## config.mk

```make
export PLATFORM = asap7
export DESIGN_NAME = run_monitor
export DESIGN_NICKNAME = d
export VERILOG_FILES = /design/src/rtl/monitor_pkg.sv /design/src/rtl/run_monitor_dump_stage.sv /design/src/rtl/run_monitor.sv
export SDC_FILE = /design/constraint.sdc
export NUM_CORES = 1
export LEC_CHECK = 0
export ABC_AREA = 0
export BUFFER_PORTS_ARGS = -buffer_cell BUFx2_ASAP7_75t_R
export CORE_MARGIN = 1
export CORE_UTILIZATION = 50
export CORNER = TC
export DETAILED_ROUTE_END_ITERATION = 12
export PLACE_DENSITY = 0.73
export SYNTH_ARGS = -nofsm -noshare
export SYNTH_HDL_FRONTEND = slang
export SYNTH_SLANG_ARGS = --single-unit
```

## constraint.sdc

```tcl
# times in ps, capacitances in fF
create_clock -name clk -period 480 [get_ports clk]
set_input_delay 0 -clock clk [delete_from_list [all_inputs] [get_ports clk]]
set_output_delay 0 -clock clk [all_outputs]
set_load 2 [all_outputs]
```

## src/rtl/monitor_pkg.sv

```systemverilog
// Shared types and constants for the run monitor: FSM state encoding,
// dump beat kinds and the cycle counter helper.
package monitor_pkg;

    typedef enum logic [2:0] {
        ST_IDLE     = 3'd0,
        ST_RUN      = 3'd1,
        ST_SNAP     = 3'd2,
        ST_DUMP_REG = 3'd3,
        ST_MEM_RD   = 3'd4,
        ST_MEM_WAIT = 3'd5,
        ST_DUMP_MEM = 3'd6,
        ST_DONE     = 3'd7
    } mon_state_t;

    // Beat kind carried on dump_is_mem.
    localparam logic KIND_REG = 1'b0;
    localparam logic KIND_MEM = 1'b1;

    localparam int unsigned CYCLE_W = 32;

    // Increment that sticks at all-ones instead of wrapping.
    function automatic logic [CYCLE_W-1:0] sat_inc(input logic [CYCLE_W-1:0] v);
        return (&v) ? v : v + 32'd1;
    endfunction

endpackage

```

## src/rtl/run_monitor_dump_stage.sv

```systemverilog
// Single-entry valid/ready output register for dump beats. A beat is
// loaded only when the stage is empty or draining in the same cycle, and
// is held unchanged while the sink stalls.
module dump_stage
    import monitor_pkg::*;
#(
    parameter int unsigned DATA_W = 8,
    parameter int unsigned ADDR_W = 8
) (
    input  logic              clk,
    input  logic              reset,
    input  logic              load,
    input  logic [DATA_W-1:0] in_data,
    input  logic [ADDR_W-1:0] in_index,
    input  logic              in_kind,
    input  logic              in_last,
    input  logic              ready,
    output logic              valid,
    output logic [DATA_W-1:0] data,
    output logic [ADDR_W-1:0] index,
    output logic              kind,
    output logic              last,
    output logic              fire
);

    logic              valid_q, valid_d;
    logic [DATA_W-1:0] data_q, data_d;
    logic [ADDR_W-1:0] index_q, index_d;
    logic              kind_q, kind_d;
    logic              last_q, last_d;

    assign fire  = valid_q && ready;
    assign valid = valid_q;
    assign data  = data_q;
    assign index = index_q;
    assign kind  = kind_q;
    assign last  = last_q;

    // Next beat: a load wins, otherwise a transfer empties the stage.
    always_comb begin
        // NOTE: every signal gets a default first so no path leaves it unassigned and infers a latch.
        valid_d = valid_q;
        data_d  = data_q;
        index_d = index_q;
        kind_d  = kind_q;
        last_d  = last_q;
        if (load) begin
            valid_d = 1'b1;
            data_d  = in_data;
            index_d = in_index;
            kind_d  = in_kind;
            last_d  = in_last;
        end else if (fire) begin
            valid_d = 1'b0;
        end
    end

    // Beat register with synchronous reset.
    always_ff @(posedge clk) begin
        // NOTE: state uses non-blocking assignments so every flop samples pre-edge values.
        if (reset) begin
            valid_q <= 1'b0;
            data_q  <= '0;
            index_q <= '0;
            kind_q  <= KIND_REG;
            last_q  <= 1'b0;
        end else begin
            valid_q <= valid_d;
            data_q  <= data_d;
            index_q <= index_d;
            kind_q  <= kind_d;
            last_q  <= last_d;
        end
    end

endmodule

```

## src/rtl/run_monitor.sv

```systemverilog
// Run-control and post-mortem dump unit. Gates a run, counts RUN cycles,
// stops on CPU halt or watchdog expiry, snapshots the register file and
// streams registers followed by a RAM window over a valid/ready port.
module run_monitor
    import monitor_pkg::*;
#(
    parameter int unsigned DATA_W         = 8,
    parameter int unsigned ADDR_W         = 8,
    parameter int unsigned NUM_REGS       = 8,
    parameter int unsigned TIMEOUT_CYCLES = 140,
    parameter int unsigned DUMP_BASE      = 0,
    parameter int unsigned DUMP_LEN       = 1
) (
    input  logic                         clk,
    input  logic                         reset,
    input  logic                         start,
    input  logic                         halted,
    input  logic [NUM_REGS*DATA_W-1:0]   regs_flat,
    output logic                         mem_rd,
    output logic [ADDR_W-1:0]            mem_addr,
    input  logic [DATA_W-1:0]            mem_data,
    output logic                         dump_valid,
    input  logic                         dump_ready,
    output logic [DATA_W-1:0]            dump_data,
    output logic                         dump_is_mem,
    output logic [ADDR_W-1:0]            dump_index,
    output logic                         dump_last,
    output logic                         running,
    output logic                         done,
    output logic                         timed_out,
    output logic [31:0]                  cycle_count
);

    localparam int unsigned REG_IDX_W = (NUM_REGS > 1) ? $clog2(NUM_REGS) : 1;
    localparam logic [REG_IDX_W-1:0] LAST_REG  = REG_IDX_W'(NUM_REGS - 1);
    localparam logic [31:0]          TIMEOUT_L = 32'(TIMEOUT_CYCLES);
    localparam logic [31:0]          LEN_L     = 32'(DUMP_LEN);
    localparam logic [ADDR_W-1:0]    BASE_L    = ADDR_W'(DUMP_BASE);

    mon_state_t                  state_q, state_d;
    logic [31:0]                 cycle_count_q, cycle_count_d;
    logic                        timed_out_q, timed_out_d;
    logic                        running_q, running_d;
    logic                        done_q, done_d;
    logic                        mem_rd_q, mem_rd_d;
    logic [ADDR_W-1:0]           mem_addr_q, mem_addr_d;
    logic [REG_IDX_W-1:0]        reg_idx_q, reg_idx_d;
    logic [31:0]                 mem_cnt_q, mem_cnt_d;
    logic [NUM_REGS*DATA_W-1:0]  snapshot_q, snapshot_d;

    logic [REG_IDX_W-1:0]        next_idx;
    logic [31:0]                 mem_next;

    logic                        stage_load;
    logic [DATA_W-1:0]           stage_data;
    logic [ADDR_W-1:0]           stage_index;
    logic                        stage_kind;
    logic                        stage_last;
    logic                        stage_fire;

    dump_stage #(
        .DATA_W (DATA_W),
        .ADDR_W (ADDR_W)
    ) u_dump_stage (
        .clk      (clk),
        .reset    (reset),
        .load     (stage_load),
        .in_data  (stage_data),
        .in_index (stage_index),
        .in_kind  (stage_kind),
        .in_last  (stage_last),
        .ready    (dump_ready),
        .valid    (dump_valid),
        .data     (dump_data),
        .index    (dump_index),
        .kind     (dump_is_mem),
        .last     (dump_last),
        .fire     (stage_fire)
    );

    assign mem_rd      = mem_rd_q;
    assign mem_addr    = mem_addr_q;
    assign running     = running_q;
    assign done        = done_q;
    assign timed_out   = timed_out_q;
    assign cycle_count = cycle_count_q;

    // Sequencing: run gating, stop detection, snapshot and beat generation.
    always_comb begin
        state_d       = state_q;
        cycle_count_d = cycle_count_q;
        timed_out_d   = timed_out_q;
        mem_addr_d    = mem_addr_q;
        reg_idx_d     = reg_idx_q;
        mem_cnt_d     = mem_cnt_q;
        snapshot_d    = snapshot_q;
        next_idx      = reg_idx_q + 1'b1;
        mem_next      = mem_cnt_q + 32'd1;
        stage_load    = 1'b0;
        stage_data    = '0;
        stage_index   = '0;
        stage_kind    = KIND_REG;
        stage_last    = 1'b0;

        case (state_q)
            ST_IDLE, ST_DONE: begin
                if (start) begin
                    state_d       = ST_RUN;
                    cycle_count_d = '0;
                    timed_out_d   = 1'b0;
                end
            end
            ST_RUN: begin
                // A halt takes priority over a watchdog expiry in the same cycle.
                if (halted) begin
                    state_d = ST_SNAP;
                end else begin
                    cycle_count_d = sat_inc(cycle_count_q);
                    if ((TIMEOUT_L != 32'd0) && (cycle_count_d == TIMEOUT_L)) begin
                        state_d     = ST_SNAP;
                        timed_out_d = 1'b1;
                    end
                end
            end
            ST_SNAP: begin
                // Register 0 goes straight from the live file so the first
                // beat is valid on DUMP_REG entry; the rest come from the snapshot.
                snapshot_d  = regs_flat;
                reg_idx_d   = '0;
                mem_cnt_d   = '0;
                state_d     = ST_DUMP_REG;
                stage_load  = 1'b1;
                stage_data  = regs_flat[0 +: DATA_W];
                stage_last  = (LEN_L == 32'd0) && (NUM_REGS == 1);
            end
            ST_DUMP_REG: begin
                if (stage_fire) begin
                    if (reg_idx_q == LAST_REG) begin
                        if (LEN_L != 32'd0) begin
                            state_d    = ST_MEM_RD;
                            mem_addr_d = BASE_L;
                        end else begin
                            state_d = ST_DONE;
                        end
                    end else begin
                        reg_idx_d   = next_idx;
                        stage_load  = 1'b1;
                        stage_data  = snapshot_q[next_idx*DATA_W +: DATA_W];
                        stage_index = ADDR_W'(next_idx);
                        stage_last  = (LEN_L == 32'd0) && (next_idx == LAST_REG);
                    end
                end
            end
            ST_MEM_RD: begin
                state_d = ST_MEM_WAIT;
            end
            ST_MEM_WAIT: begin
                stage_load  = 1'b1;
                stage_data  = mem_data;
                stage_index = mem_addr_q;
                stage_kind  = KIND_MEM;
                stage_last  = (mem_next == LEN_L);
                state_d     = ST_DUMP_MEM;
            end
            ST_DUMP_MEM: begin
                if (stage_fire) begin
                    if (mem_next < LEN_L) begin
                        mem_cnt_d  = mem_next;
                        mem_addr_d = BASE_L + ADDR_W'(mem_next);
                        state_d    = ST_MEM_RD;
                    end else begin
                        state_d = ST_DONE;
                    end
                end
            end
            default: state_d = ST_IDLE;
        endcase

        running_d = (state_d == ST_RUN);
        done_d    = (state_d == ST_DONE);
        mem_rd_d  = (state_d == ST_MEM_RD);
    end

    // Control state and registered outputs, cleared by synchronous reset.
    always_ff @(posedge clk) begin
        if (reset) begin
            state_q       <= ST_IDLE;
            cycle_count_q <= '0;
            timed_out_q   <= 1'b0;
            running_q     <= 1'b0;
            done_q        <= 1'b0;
            mem_rd_q      <= 1'b0;
            mem_addr_q    <= '0;
            reg_idx_q     <= '0;
            mem_cnt_q     <= '0;
        end else begin
            state_q       <= state_d;
            cycle_count_q <= cycle_count_d;
            timed_out_q   <= timed_out_d;
            running_q     <= running_d;
            done_q        <= done_d;
            mem_rd_q      <= mem_rd_d;
            mem_addr_q    <= mem_addr_d;
            reg_idx_q     <= reg_idx_d;
            mem_cnt_q     <= mem_cnt_d;
        end
    end

    // Register snapshot storage.
    always_ff @(posedge clk) begin
        // NOTE: snapshot is plain storage, always written in SNAP before it is read, so it carries no reset.
        snapshot_q <= snapshot_d;
    end

endmodule

```

Word level (Yosys, flattened, before mapping)
Cells that the tools add are included.
{"block": "totals", "reg_bits": 165, "output_inout_bits": 63}
{"block": "classes", "n_addsub": 3, "order_cmp": 1, "eq_ne": 21, "n_shift": 1, "muxes": 40, "n_reduce_logical": 15}
{"operator": "two-way mux 32 bit", "count": 5}
{"operator": "one-hot mux 32 bit (2 select lines)", "count": 2}
{"operator": "adder 32 x 1 -> 32 bit (second input constant)", "count": 2}
{"operator": "variable part select 64 x 7 -> 8 bit", "count": 1}
{"operator": "two-way mux 8 bit", "count": 6}
{"operator": "equality test 32 x 1 -> 1 bit (second input constant)", "count": 1}
{"operator": "equality test 32 x 8 -> 1 bit (second input constant)", "count": 1}
{"operator": "less-than comparator 32 x 1 -> 1 bit (second input constant)", "count": 1}
{"operator": "one-hot mux 8 bit (2 select lines)", "count": 2}
{"operator": "AND reduction 32 bit", "count": 1}
{"operator": "two-way mux 3 bit", "count": 10}
{"operator": "one-hot mux 8 bit (3 select lines)", "count": 1}
{"operator": "equality test 3 bit (second input constant)", "count": 7}
{"operator": "one-hot mux 3 bit (7 select lines)", "count": 1}
{"operator": "!= test 2 bit (second input constant)", "count": 8}
{"operator": "nonzero test 2 bit", "count": 5}
{"operator": "two-way mux 1 bit", "count": 9}
{"operator": "AND reduction 3 bit", "count": 3}
{"operator": "equality test 3 x 1 -> 1 bit (second input constant)", "count": 2}
{"operator": "equality test 3 x 2 -> 1 bit (second input constant)", "count": 2}
{"operator": "one-hot mux 3 bit (2 select lines)", "count": 1}
{"operator": "AND reduction 5 bit", "count": 1}
{"operator": "one-hot mux 1 bit (2 select lines)", "count": 2}
{"operator": "AND reduction 4 bit", "count": 1}
{"operator": "other kinds (5)", "count": 6}

Depth between registers and ports, before layout
Gate-level depths: netlist of run 1.
{"block": "depth", "ltp_word": 7, "ltp_mapped": 12}

Modules after synthesis
Synthesis of run 1 repeated with hierarchy kept, for this count alone.
{"block": "unflattened", "cells_unflattened": 940, "hier_area_um2": 117.836}
{"module": "run_monitor", "n_inst": 1, "cells_per_inst": 839, "area_per_inst_um2": 105.078}
{"module": "dump_stage", "n_inst": 1, "cells_per_inst": 101, "area_per_inst_um2": 12.758}

Worst setup path before layout of run 1
OpenSTA, ideal clock, no wires.
{"block": "synth_timing", "path_kind": "register -> register", "from": "register cycle_count_q[3], in the netlist cycle_count[3]", "to": "register done_q, in the netlist done", "t_arrival_ps": 422.0, "path_slack_ps": 37.8, "stages_incl_launch_ff": 11, "path_buffers": 2, "period_less_slack_ps": 442.2, "cell_sequence": "DFFHQNx1 -> OR5x1 -> BUFx3 -> OR4x2 -> OR3x1 -> AO221x1 -> OR5x1 -> OR4x1 -> AOI22x1 -> BUFx6f -> AND3x2"}
{"block": "synth_via", "elab_chain_cells": 7}
{"element": "from (decl)", "line": "run_monitor.sv:41", "text": "logic [31:0] cycle_count_q, cycle_count_d;"}
{"element": "from (signal assigned)", "line": "run_monitor.sv:198", "text": "cycle_count_q <= cycle_count_d;"}
{"element": "adder 32 x 1 -> 32 bit or AND reduction 32 bit (tied branches)", "line": "monitor_pkg.sv:24", "text": "return (&v) ? v : v + 32'd1;"}
{"element": "two-way mux 32 bit *", "line": "monitor_pkg.sv:24"}
{"element": "equality test 32 x 8 -> 1 bit *", "line": "run_monitor.sv:119", "text": "if ((TIMEOUT_L != 32'd0) && (cycle_count_d == TIMEOUT_L)) begin"}
{"element": "two-way mux 3 bit *", "line": "run_monitor.sv:119"}
{"element": "two-way mux 3 bit *", "line": "run_monitor.sv:115", "text": "if (halted) begin"}
{"element": "one-hot mux 3 bit (7 select lines) *", "line": "run_monitor.sv:105", "text": "case (state_q)"}
{"element": "equality test 3 bit *", "line": "run_monitor.sv:180", "text": "done_d = (state_d == ST_DONE);"}
{"element": "to (signal assigned)", "line": "run_monitor.sv:201", "text": "done_q <= done_d;"}
{"element": "to (decl)", "line": "run_monitor.sv:44", "text": "logic done_q, done_d;"}
Every way passes the cells marked *; elsewhere a longest branch is shown, timed or not.
A chain may end at the register's enable or synchronous reset.

Worst setup path after layout of run 1
{"block": "layout_timing", "from": "register state_q[1]", "to": "register u_dump_stage.data_q[6], in the netlist u_dump_stage.data[6]"}
{"block": "layout_via", "elab_chain_cells": 3}
{"element": "from (decl)", "line": "run_monitor.sv:40", "text": "mon_state_t state_q, state_d;"}
{"element": "from (signal assigned)", "line": "run_monitor.sv:197", "text": "state_q <= state_d;"}
{"element": "equality test 3 bit or equality test 3 x 2 -> 1 bit (tied branches)", "line": "run_monitor.sv:105"}
{"element": "OR reduction 2 bit (no line)"}
{"element": "one-hot mux 1 bit (2 select lines)", "line": "run_monitor.sv:105"}
{"element": "to (signal assigned)", "line": "run_monitor_dump_stage.sv:69", "text": "data_q <= data_d;"}
{"element": "to (decl)", "line": "run_monitor_dump_stage.sv:27", "text": "logic [DATA_W-1:0] data_q, data_d;"}
Parallel ways exist; a longest one is shown, timed or not.

==> impl_table.tex, run 1 <==
\begin{tabular}{lr}
\hline
Metric & Value \\
\hline
\multicolumn{2}{l}{\textbf{CTS}} \\
Root buffer selected by CTS & BUFx4 \\
Num CTS Buffers & 17 \\
Clk Latency, worst-skew pair & 88 ps \\
Number of buffers between clock root and the deepest sink & 2 \\
Maximum level of the CTS H-tree & 4 \\
Register clock-pin slew on the reported worst setup and hold paths & 18 ps \\
Number of clock sinks & 157 \\
TritonCTS clock tree & done \\
\multicolumn{2}{l}{\textbf{Power}} \\
Overall power & 1.357 mW \\
Power density cells & 8955 nW/um2 \\
Leakage power & 147.5 nW \\
Maximum ir drop on the vdd rail & 3.860 mV \\
\multicolumn{2}{l}{\textbf{Setup path}} \\
Register-to-register setup slack & 6 ps \\
Kind of critical path & flip-flop to flip-flop \\
Largest driver fanout on the critical path & 93 \\
Path depth of the worst reg2reg path & 8 \\
Worst r2r dst & u\_dump\_stage.data[6] \\
Startpoint class of the critical path & flip-flop \\
WP data arrival & 546 ps \\
Required time reported for the critical path endpoint & 551 ps \\
CP Capture Type & flip-flop \\
Critical register-to-register path startpoint & state\_q[1] \\
\multicolumn{2}{l}{\textbf{Hold path}} \\
Worst Hold End & snapshot\_q[44] \\
Kind of path behind the tightest hold check & input port to flip-flop \\
Worst Hold Depth & 6 \\
Worst hold start & regs\_flat[44] \\
\multicolumn{2}{l}{\textbf{Route}} \\
Wirelength, routed & 2949 um \\
Via Count & 9882 \\
DRT antenna net count & 0 \\
1st-pass router iterations & 4 \\
M3 WL post-DR & 1536 um \\
DRC marker count from the first detailed-route iteration & 265 \\
Average wire length per cell after detail routing & 2.062 um \\
Via density per instance & 6.910 \\
M4 WL & 298 um \\
DRC Markers & 0 \\
Wire length the detailed router placed on M2 & 991 um \\
\multicolumn{2}{l}{\textbf{Flow run}} \\
Max-cap viol count & 0 \\
\multicolumn{2}{l}{\textbf{Synthesis}} \\
Fraction of registers with async set or reset after synthesis & 0 \\
Most common cell in the synthesized netlist & DFFHQNx1 \\
Post-synthesis instance total & 887 \\
Most used flip-flop cell after synthesis & DFFHQNx1 \\
Nets in the synthesized netlist & 964 \\
Leading cell types by total area after synthesis & DFFHQNx1, NOR2x1, AO21x1 \\
Total number of yosys warnings & 1 \\
Post-Synthesis Mean Instance Area & 0.1270 um2 \\
Flops \& latches, synth & 157 \\
Seq/Total Area, Yosys & 0.4065 \\
Summed instance area of the synthesized netlist & 112.6 um2 \\
Count of different cell masters after synthesis & 34 \\
Top post-synthesis cells by count & DFFHQNx1, NOR2x1, AO21x1 \\
Cell accounting for the most synthesized area & DFFHQNx1 \\
Top cell type's share of synthesized area & 0.4065 \\
\multicolumn{2}{l}{\textbf{Placed design}} \\
Weighted congestion at the end of routability-driven global placement & 0.6116 \\
Post-detailed-placement half-perimeter wirelength & 1756 um \\
Placed cell area & 123.2 um2 \\
Number of buffers inserted by port buffering & 139 \\
\multicolumn{2}{l}{\textbf{Timing}} \\
Final Critical Period & 474.0 ps \\
Post-route clock skew & 7.471 ps \\
Number of endpoints with negative hold slack in the final report & 0 \\
Sum of negative setup slack & 0 ps \\
Final setup fails & 0 \\
Period utilization & 0.9876 \\
Timing-limited maximum frequency & 2.110 GHz \\
Slew of the pin with the lowest slew margin & 258.9 ps \\
Unrepaired setup endpoints after global routing & no \\
Final Max Tran Viols & 0 \\
Slew Limit Headroom & 0.1909 \\
\multicolumn{2}{l}{\textbf{Floorplan}} \\
Number of placement rows & 55 \\
Vertical die dimension & 17.01 um \\
Initial core utilization & 0.5071 \\
Total die area & 289.3 um2 \\
Total core area & 222.1 um2 \\
Ports placed on the boundary & 140 \\
Die Span X & 17.01 um \\
\multicolumn{2}{l}{\textbf{Finish}} \\
Post-layout instance area & 151.6 um2 \\
Final core utilization & 0.6824 \\
Layout area overhead & 34.58\% \\
Antenna fix cells & 0 \\
Fraction of final layout cells with drive strength greater than 1 & 0.4886 \\
Total of fill cells in the finished design & 1011 \\
Post-layout net count & 1384 \\
\multicolumn{2}{l}{\textbf{GRT}} \\
Pin count of the biggest net entering global routing & 94 \\
Via count of the first global-routing pass & 8863 \\
Sum of overflow across all layers after global routing & 0 \\
Overall global routing resource usage & 0.1115 \\
Global-route wire length before repair & 4148 um \\
\multicolumn{2}{l}{\textbf{Run status}} \\
Result of the run & complete, no violations \\
\hline
\end{tabular}
where the power goes:
part	total (mW)	internal (mW)	switching, mW	leakage, nW
clock	0.401	0.232	0.170	8.90
sequential	0.589	0.528	0.0617	34.9
combinational	0.367	0.227	0.140	104
total	1.36	0.986	0.371	147
timing repair:
item	CTS	global route
pin swaps	1	1
resized for setup	1	1
setup endpoints to repair	10	9
endpoints found under the hold margin	87	56
setup buffers	1	0
hold buffers	227	74
layer usage:
metal / share of wire / GRT usage / up-vias
M1: - / - / 3883
M2: 0.34 / 0.2358 / 5201
M3: 0.52 / 0.2351 / 678
M4: 0.10 / 0.03162 / 120
M5: 0.041 / 0.04046 / 0
M6: 0 / 0 / 0
M7: 0 / 0 / -
layout by cell type (no fill, tap or decap), drive strengths merged, types with 4 or more instances in the layout:
cell type	n
AOI21	11
OR5	10
XOR2	4
NOR2	119
INV	92
AND4	9
AND3	13
AO22	15
OA21	40
AO221	10
AND2	57
NAND2	22
AO222	5
OR4	25
AOI22	5
OR3	38
DFFHQN	157
OR2	17
NOR3	6
OAI21	24
XNOR2	13
AO32	12
OA211	18
AO21	114
BUF	479
state kept, by name (all words and copies together), names as in the netlist:
signal and cells:
cycle_count 32, done 1, mem_addr 8, mem_cnt_q 32
mem_rd 1, reg_idx_q 3, running 1, snapshot_q 56
state_q 3, timed_out 1, u_dump_stage.data 8, u_dump_stage.index 8
u_dump_stage.kind 1, u_dump_stage.last 1, u_dump_stage.valid 1
metrics by stage:
stage,instances,hold slack (ps),setup slack (ps)
4_1_cts,1356,-16.81,15.45
3_5_place_dp,1096,25.02,-15.46
3_3_place_gp,1096,24.79,-8.505
5_1_grt,1430,0.7158,2.800
6_report,1430,3.205,5.975
2_1_floorplan,887,8.198,37.85
cell type report:
class	instances	area, um2	share of cell area
Inverter	83	3.630	0.02395
Timing Repair Buffer	457	33.74	0.2226
Clock buffer	22	4.957	0.03270
Sequential cell	157	45.78	0.3020
Clock inverter	10	1.268	0.008369
Multi-Input combinational cell	591	58.99	0.3892
Tap cell	110	3.208	0.02116
worst max-delay path by stage:
stage                         startpoint              endpoint  slack, ps  cells past startpoint
after floorplan           cycle_count[3]                  done         38                     10
after global placement    cycle_count[7]           mem_addr[5]         -9                      8
after detailed placement  cycle_count[7]           mem_addr[6]        -15                      8
after CTS                 cycle_count[7]           mem_addr[6]         15                      9
after global routing      cycle_count[7]           mem_addr[2]          3                      9
final                         state_q[1]  u_dump_stage.data[6]          6                      8
cell families after synthesis:
group                     after synthesis  share of synthesized area
buffers and inverters                 139                    0.07003
and+or+nand+nor                       317                     0.2580
DFF                                   157                     0.4065
AOI/OAI and AO/OA                     257                     0.2409
xor gates and xnor gates               17                    0.02460
critical path, stage by stage, from the launching register on:
cell,delay (ps)
DFFHQNx1,109
INVx1,48
AND3x1,48
BUFx6f,45
AO221x1,61
BUFx2,20
AO21x1,15
BUFx2,18
AND2x2,18
Power figures use the tool's default switching activity.
==> run 2: changes to the inputs <==
CELL_PAD_IN_SITES_DETAIL_PLACEMENT = 1   (was not set)
CELL_PAD_IN_SITES_GLOBAL_PLACEMENT = 1   (was not set)
CORE_UTILIZATION = 45   (was 50)
PLACE_DENSITY = not set   (was 0.73)
PLACE_DENSITY_LB_ADDON = 0.3   (was not set)
==> run 2 against run 1 <==
  * Critical path depth grew 1
  * Largest cell class unchanged
  * Sequential power grew 1%
  * Wire length grew 35%
  * Largest power group unchanged
==> impl_table.tex, run 2 (same netlist as run 1, synthesis figures left out) <==
\begin{tabular}{lr}
\hline
Metric & Value \\
\hline
\multicolumn{2}{l}{\textbf{Placed design}} \\
Post-detailed-placement half-perimeter wirelength & 1919 um \\
Number of buffers inserted by port buffering & 139 \\
Number of placed instances with taps included & 1106 \\
Placed cell area & 123.8 um2 \\
Weighted congestion at the end of routability-driven global placement & 0.5707 \\
\multicolumn{2}{l}{\textbf{Setup path}} \\
CP Capture Type & flip-flop \\
Kind of critical path & flip-flop to flip-flop \\
Critical register-to-register path startpoint & cycle\_count[7] \\
Worst r2r dst & mem\_addr[1] \\
Largest driver fanout on the critical path & 11 \\
WP data arrival & 545 ps \\
Startpoint class of the critical path & flip-flop \\
Required time reported for the critical path endpoint & 551 ps \\
Register-to-register setup slack & 6 ps \\
Path depth of the worst reg2reg path & 9 \\
\multicolumn{2}{l}{\textbf{GRT}} \\
Sum of overflow across all layers after global routing & 0 \\
Pin count of the biggest net entering global routing & 70 \\
Global-route wire length before repair & 5193 um \\
Overall global routing resource usage & 0.1285 \\
Via count of the first global-routing pass & 9734 \\
\multicolumn{2}{l}{\textbf{CTS}} \\
TritonCTS clock tree & done \\
Number of clock sinks & 157 \\
Num CTS Buffers & 17 \\
Number of gates resized after CTS & 0 \\
Maximum level of the CTS H-tree & 4 \\
Number of buffers between clock root and the deepest sink & 2 \\
Clk Latency, worst-skew pair & 91 ps \\
Register clock-pin slew on the reported worst setup and hold paths & 20 ps \\
Root buffer selected by CTS & BUFx4 \\
\multicolumn{2}{l}{\textbf{Route}} \\
DRC marker count from the first detailed-route iteration & 289 \\
Wirelength, routed & 3980 um \\
Via density per instance & 7.256 \\
DRC Markers & 0 \\
DRT antenna net count & 0 \\
Average wire length per cell after detail routing & 2.737 um \\
Via Count & 10550 \\
1st-pass router iterations & 4 \\
\multicolumn{2}{l}{\textbf{Finish}} \\
Most common cell after layout, fill and taps aside & BUFx2 \\
Max FFs per register & 56 \\
Top register by number of flip-flops & snapshot\_q \\
Antenna fix cells & 0 \\
Final core utilization & 0.6204 \\
Post-layout instance area & 153.2 um2 \\
Post-layout net count & 1402 \\
Most frequent cells in the layout & BUFx2, DFFHQNx1, NOR2x1, AO21x1, INVx1 \\
Count of placed standard cells in the final layout, fillers left out & 1454 \\
Fraction of final layout cells with drive strength greater than 1 & 0.4940 \\
Layout area overhead & 36.01\% \\
\multicolumn{2}{l}{\textbf{Timing}} \\
Final hold slack & 2.086 ps \\
Timing-limited maximum frequency & 2.110 GHz \\
Slew of the pin with the lowest slew margin & 215.3 ps \\
Post-route clock skew & 11.23 ps \\
Period utilization & 0.9874 \\
Sum of negative setup slack & 0 ps \\
Slew Limit Headroom & 0.3271 \\
Final setup fails & 0 \\
Final Critical Period & 473.9 ps \\
Final Max Tran Viols & 0 \\
Number of endpoints with negative hold slack in the final report & 0 \\
\multicolumn{2}{l}{\textbf{Hold path}} \\
Worst Hold End & snapshot\_q[57] \\
Worst hold start & regs\_flat[57] \\
Kind of path behind the tightest hold check & input port to flip-flop \\
Worst Hold Depth & 6 \\
\multicolumn{2}{l}{\textbf{Floorplan}} \\
Total die area & 317.6 um2 \\
Total core area & 246.9 um2 \\
Number of placement rows & 58 \\
Ports placed on the boundary & 140 \\
Vertical die dimension & 17.82 um \\
Initial core utilization & 0.4561 \\
Die Span X & 17.82 um \\
\multicolumn{2}{l}{\textbf{Power}} \\
Leakage power & 148.1 nW \\
Maximum ir drop on the vdd rail & 3.299 mV \\
Power density cells & 8919 nW/um2 \\
\multicolumn{2}{l}{\textbf{Run status}} \\
Result of the run & complete, no violations \\
\multicolumn{2}{l}{\textbf{Flow run}} \\
Max-cap viol count & 0 \\
\hline
\end{tabular}
## run 2: worst max path at each step
| stage | startpoint | endpoint | slack, ps |
|---|---|---|---|
| after floorplan | cycle_count[3] | done | 38 |
| after global placement | cycle_count[7] | mem_addr[7] | 3 |
| after detailed placement | cycle_count[7] | mem_addr[3] | -0.5 |
| after CTS | cycle_count[7] | mem_addr[3] | 15 |
| after global routing | cycle_count[7] | mem_addr[1] | -1 |
| final | cycle_count[7] | mem_addr[1] | 6 |
## run 2: metrics by stage
stage	setup WS, ps	total power [mW]
after global placement	3.435	0.8413
after detailed placement	-0.5075	0.8430
after floorplan	37.85	0.8095
after global routing	-1.347	1.389
after CTS	15.19	1.298
final	6.071	1.366
## run 2: what timing repair did
| action | in CTS | in global routing |
|---|---|---|
| endpoints found under the setup margin | 8 | 0 |
| hold endpoints to repair | 85 | 54 |
| hold buffers | 229 | 86 |
| setup buffers | 1 | 0 |
## run 2: power breakdown
part           total (mW)  switching (mW)  internal, mW
Clock               0.381           0.188         0.193
Sequential          0.595          0.0683         0.527
Combinational       0.390           0.161         0.229
## run 2: layout make-up
class	count	area (um2)
Sequential cell	157	45.78
Fill cell	1988	93.73
Multi-Input combinational cell	591	58.96
Timing Repair Buffer	475	35.17
Clock inverter	13	2.260
Tap cell	116	3.383
Inverter	83	3.630
Clock buffer	19	4.010
## run 2: layer usage
layer / global-route usage / vias up / routed length, um
M1: - / 3919 / -
M6: 0 / 4 / 2
M4: 0.03470 / 166 / 331
M2: 0.2604 / 5722 / 1296
M3: 0.2902 / 735 / 2159
M7: 0 / - / 7
M5: 0.03499 / 4 / 183
## run 2: worst max-delay path: stages (launching register included)
cell and delay, ps:
DFFHQNx1 62, OR5x1 74, OR4x2 63, OR3x1 44, AO221x1 35, OR5x1 46
OR4x1 52, AOI22x1 23, BUFx6f 25, OA211x2 30
==> run 3: changes to the inputs <==
clock period = 540 ps   (was 480 ps; I/O delays follow)
==> run 3 against run 2 <==
  * Wire length fell by 7.6%
  * Sequential share of layout area rose by 0.58 points
  * Maximum frequency fell by 7.1%
  * Design area fell by 1.9%
  * Sequential power fell by 11%
  * Sequential cell count did not move
  * Register-to-register slack improved by 24 ps
  * Die area did not move
  * Setup slack improved by 24 ps
  * Largest power group unchanged
  * Highest routed layer is now M5
==> impl_table.tex, run 3 (same netlist as run 1, synthesis figures left out) <==
\begin{tabular}{lr}
\hline
Metric & Value \\
\hline
\multicolumn{2}{l}{\textbf{Timing}} \\
Final Max Tran Viols & 0 \\
Fin worst setup slack & 29.82 ps \\
Final setup fails & 0 \\
Sum of negative setup slack & 0 ps \\
Final Critical Period & 510.2 ps \\
Timing-limited maximum frequency & 1.960 GHz \\
Post-route clock skew & 8.523 ps \\
Slew Limit Headroom & 0.2247 \\
Slew of the pin with the lowest slew margin & 248.1 ps \\
Period utilization & 0.9448 \\
Number of endpoints with negative hold slack in the final report & 0 \\
Unrepaired setup endpoints after global routing & no \\
\multicolumn{2}{l}{\textbf{GRT}} \\
Pin count of the biggest net entering global routing & 123 \\
Global-route wire length before repair & 5070 um \\
Sum of overflow across all layers after global routing & 0 \\
Overall global routing resource usage & 0.1252 \\
Via count of the first global-routing pass & 9610 \\
\multicolumn{2}{l}{\textbf{Finish}} \\
Most frequent cells in the layout & BUFx2, DFFHQNx1, NOR2x1, AO21x1, INVx1 \\
Layout area overhead & 33.41\% \\
Most common cell after layout, fill and taps aside & BUFx2 \\
Total of fill cells in the finished design & 1904 \\
Fraction of final layout cells with drive strength greater than 1 & 0.4776 \\
Antenna fix cells & 0 \\
Final core utilization & 0.6085 \\
Max FFs per register & 56 \\
Top register by number of flip-flops & snapshot\_q \\
Post-layout net count & 1360 \\
Post-layout instance area & 150.3 um2 \\
\multicolumn{2}{l}{\textbf{CTS}} \\
Maximum level of the CTS H-tree & 4 \\
Number of clock sinks & 157 \\
Register clock-pin slew on the reported worst setup and hold paths & 22 ps \\
TritonCTS clock tree & done \\
Number of gates resized after CTS & 0 \\
Num CTS Buffers & 17 \\
Number of buffers between clock root and the deepest sink & 2 \\
Root buffer selected by CTS & BUFx4 \\
Clk Latency, worst-skew pair & 90 ps \\
\multicolumn{2}{l}{\textbf{Power}} \\
Maximum ir drop on the vdd rail & 3.272 mV \\
Leakage power & 144.4 nW \\
Power density cells & 8092 nW/um2 \\
\multicolumn{2}{l}{\textbf{Setup path}} \\
Startpoint class of the critical path & flip-flop \\
Critical path's largest stage delay & 76 ps \\
CP Capture Type & flip-flop \\
WP data arrival & 581 ps \\
Worst path bufs/invs & 0 \\
Top Family by Delay on Critical Path & simple AND/OR/NAND/NOR gates \\
Master of the slowest instance on the critical path & OR3x1 \\
Required time reported for the critical path endpoint & 610 ps \\
Kind of critical path & flip-flop to flip-flop \\
Cells along the critical path & OR5x1 -> OR3x1 -> OR3x1 -> XNOR2x2 -> OR4x1 -> OR4x1 -> AOI22x1 -> OA211x2 \\
Largest driver fanout on the critical path & 13 \\
\multicolumn{2}{l}{\textbf{Route}} \\
Via density per instance & 7.208 \\
Via Count & 10177 \\
1st-pass router iterations & 4 \\
Wirelength, routed & 3678 um \\
DRT antenna net count & 0 \\
DRC Markers & 0 \\
Average wire length per cell after detail routing & 2.605 um \\
DRC marker count from the first detailed-route iteration & 254 \\
\multicolumn{2}{l}{\textbf{Floorplan}} \\
Initial core utilization & 0.4561 \\
Ports placed on the boundary & 140 \\
Total core area & 246.9 um2 \\
Vertical die dimension & 17.82 um \\
Total die area & 317.6 um2 \\
Die Span X & 17.82 um \\
Number of placement rows & 58 \\
\multicolumn{2}{l}{\textbf{Placed design}} \\
Weighted congestion at the end of routability-driven global placement & 0.5713 \\
Worst slack after detailed placement & 38.29 ps \\
Number of buffers inserted by port buffering & 139 \\
Placed cell area & 122.9 um2 \\
Post-detailed-placement half-perimeter wirelength & 1886 um \\
\multicolumn{2}{l}{\textbf{Run status}} \\
Result of the run & complete, no violations \\
\multicolumn{2}{l}{\textbf{Flow run}} \\
Max-cap viol count & 0 \\
\multicolumn{2}{l}{\textbf{Hold path}} \\
Kind of path behind the tightest hold check & input port to flip-flop \\
\hline
\end{tabular}
run 3: cell types whose count changed in the layout (fill, tap and decap cells not counted), moves of 2 or more:
cell	change
INVx8	-2
BUFx2	-31
BUFx10	+2
BUFx6f	-3
BUFx3	-9
run 3: metrics by stage:
step	total power, mW	hold slack, ps	std cells
detailed placement	0.7498	25.12	1096
global placement	0.7479	24.98	1096
global route	1.238	-3.269	1412
finish	1.216	0.3952	1412
CTS	1.172	-17.87	1355
floorplan	0.7195	8.198	887
run 3: tightest hold or removal path, cell delays in order:
cell and delay (ps):
BUFx2 15, BUFx2 17, BUFx2 18, BUFx2 18
AO21x1 19, BUFx2 18
run 3: timing repair:
action                                  4_1_cts  5_1_grt
setup buffers                                 0        0
hold buffers                                227       57
endpoints found under the hold margin        86       54
endpoints found under the setup margin        0        0
run 3: final cells by class:
class	instances	area, um2	share of cell area
sequential	157	45.78	0.3047
inverter	83	3.630	0.02416
tap	116	3.383	0.02251
timing repair buffer	433	31.89	0.2122
clock inverter	10	1.852	0.01232
clock buffer	22	4.768	0.03173
multi-input combinational	591	58.96	0.3924
run 3: worst paths after layout:
| kind | from | to | slack (ps) | cells after the start |
|---|---|---|---|---|
| worst max register to register | cycle_count[3] | mem_addr[3] | 30 | 8 |
| worst min register to register | mem_cnt_q[20] | mem_cnt_q[20] | 58 | 1 |
| worst max-delay path | cycle_count[3] | mem_addr[3] | 30 | 8 |
| worst min-delay path | regs_flat[62] | snapshot_q[62] | 0.4 | 6 |
run 3: report_power, final:
group          internal (mW)  switching, mW
Sequential             0.469         0.0580
Clock                  0.196          0.157
Combinational          0.200          0.136
run 3: metal layers:
metal,routed length [um],GRT usage,part of all wire
M6,0,0,0
M2,1247,0.2562,0.34
M7,0,0,0
M4,291,0.03262,0.079
M3,2004,0.2788,0.54
M5,135,0.03790,0.037
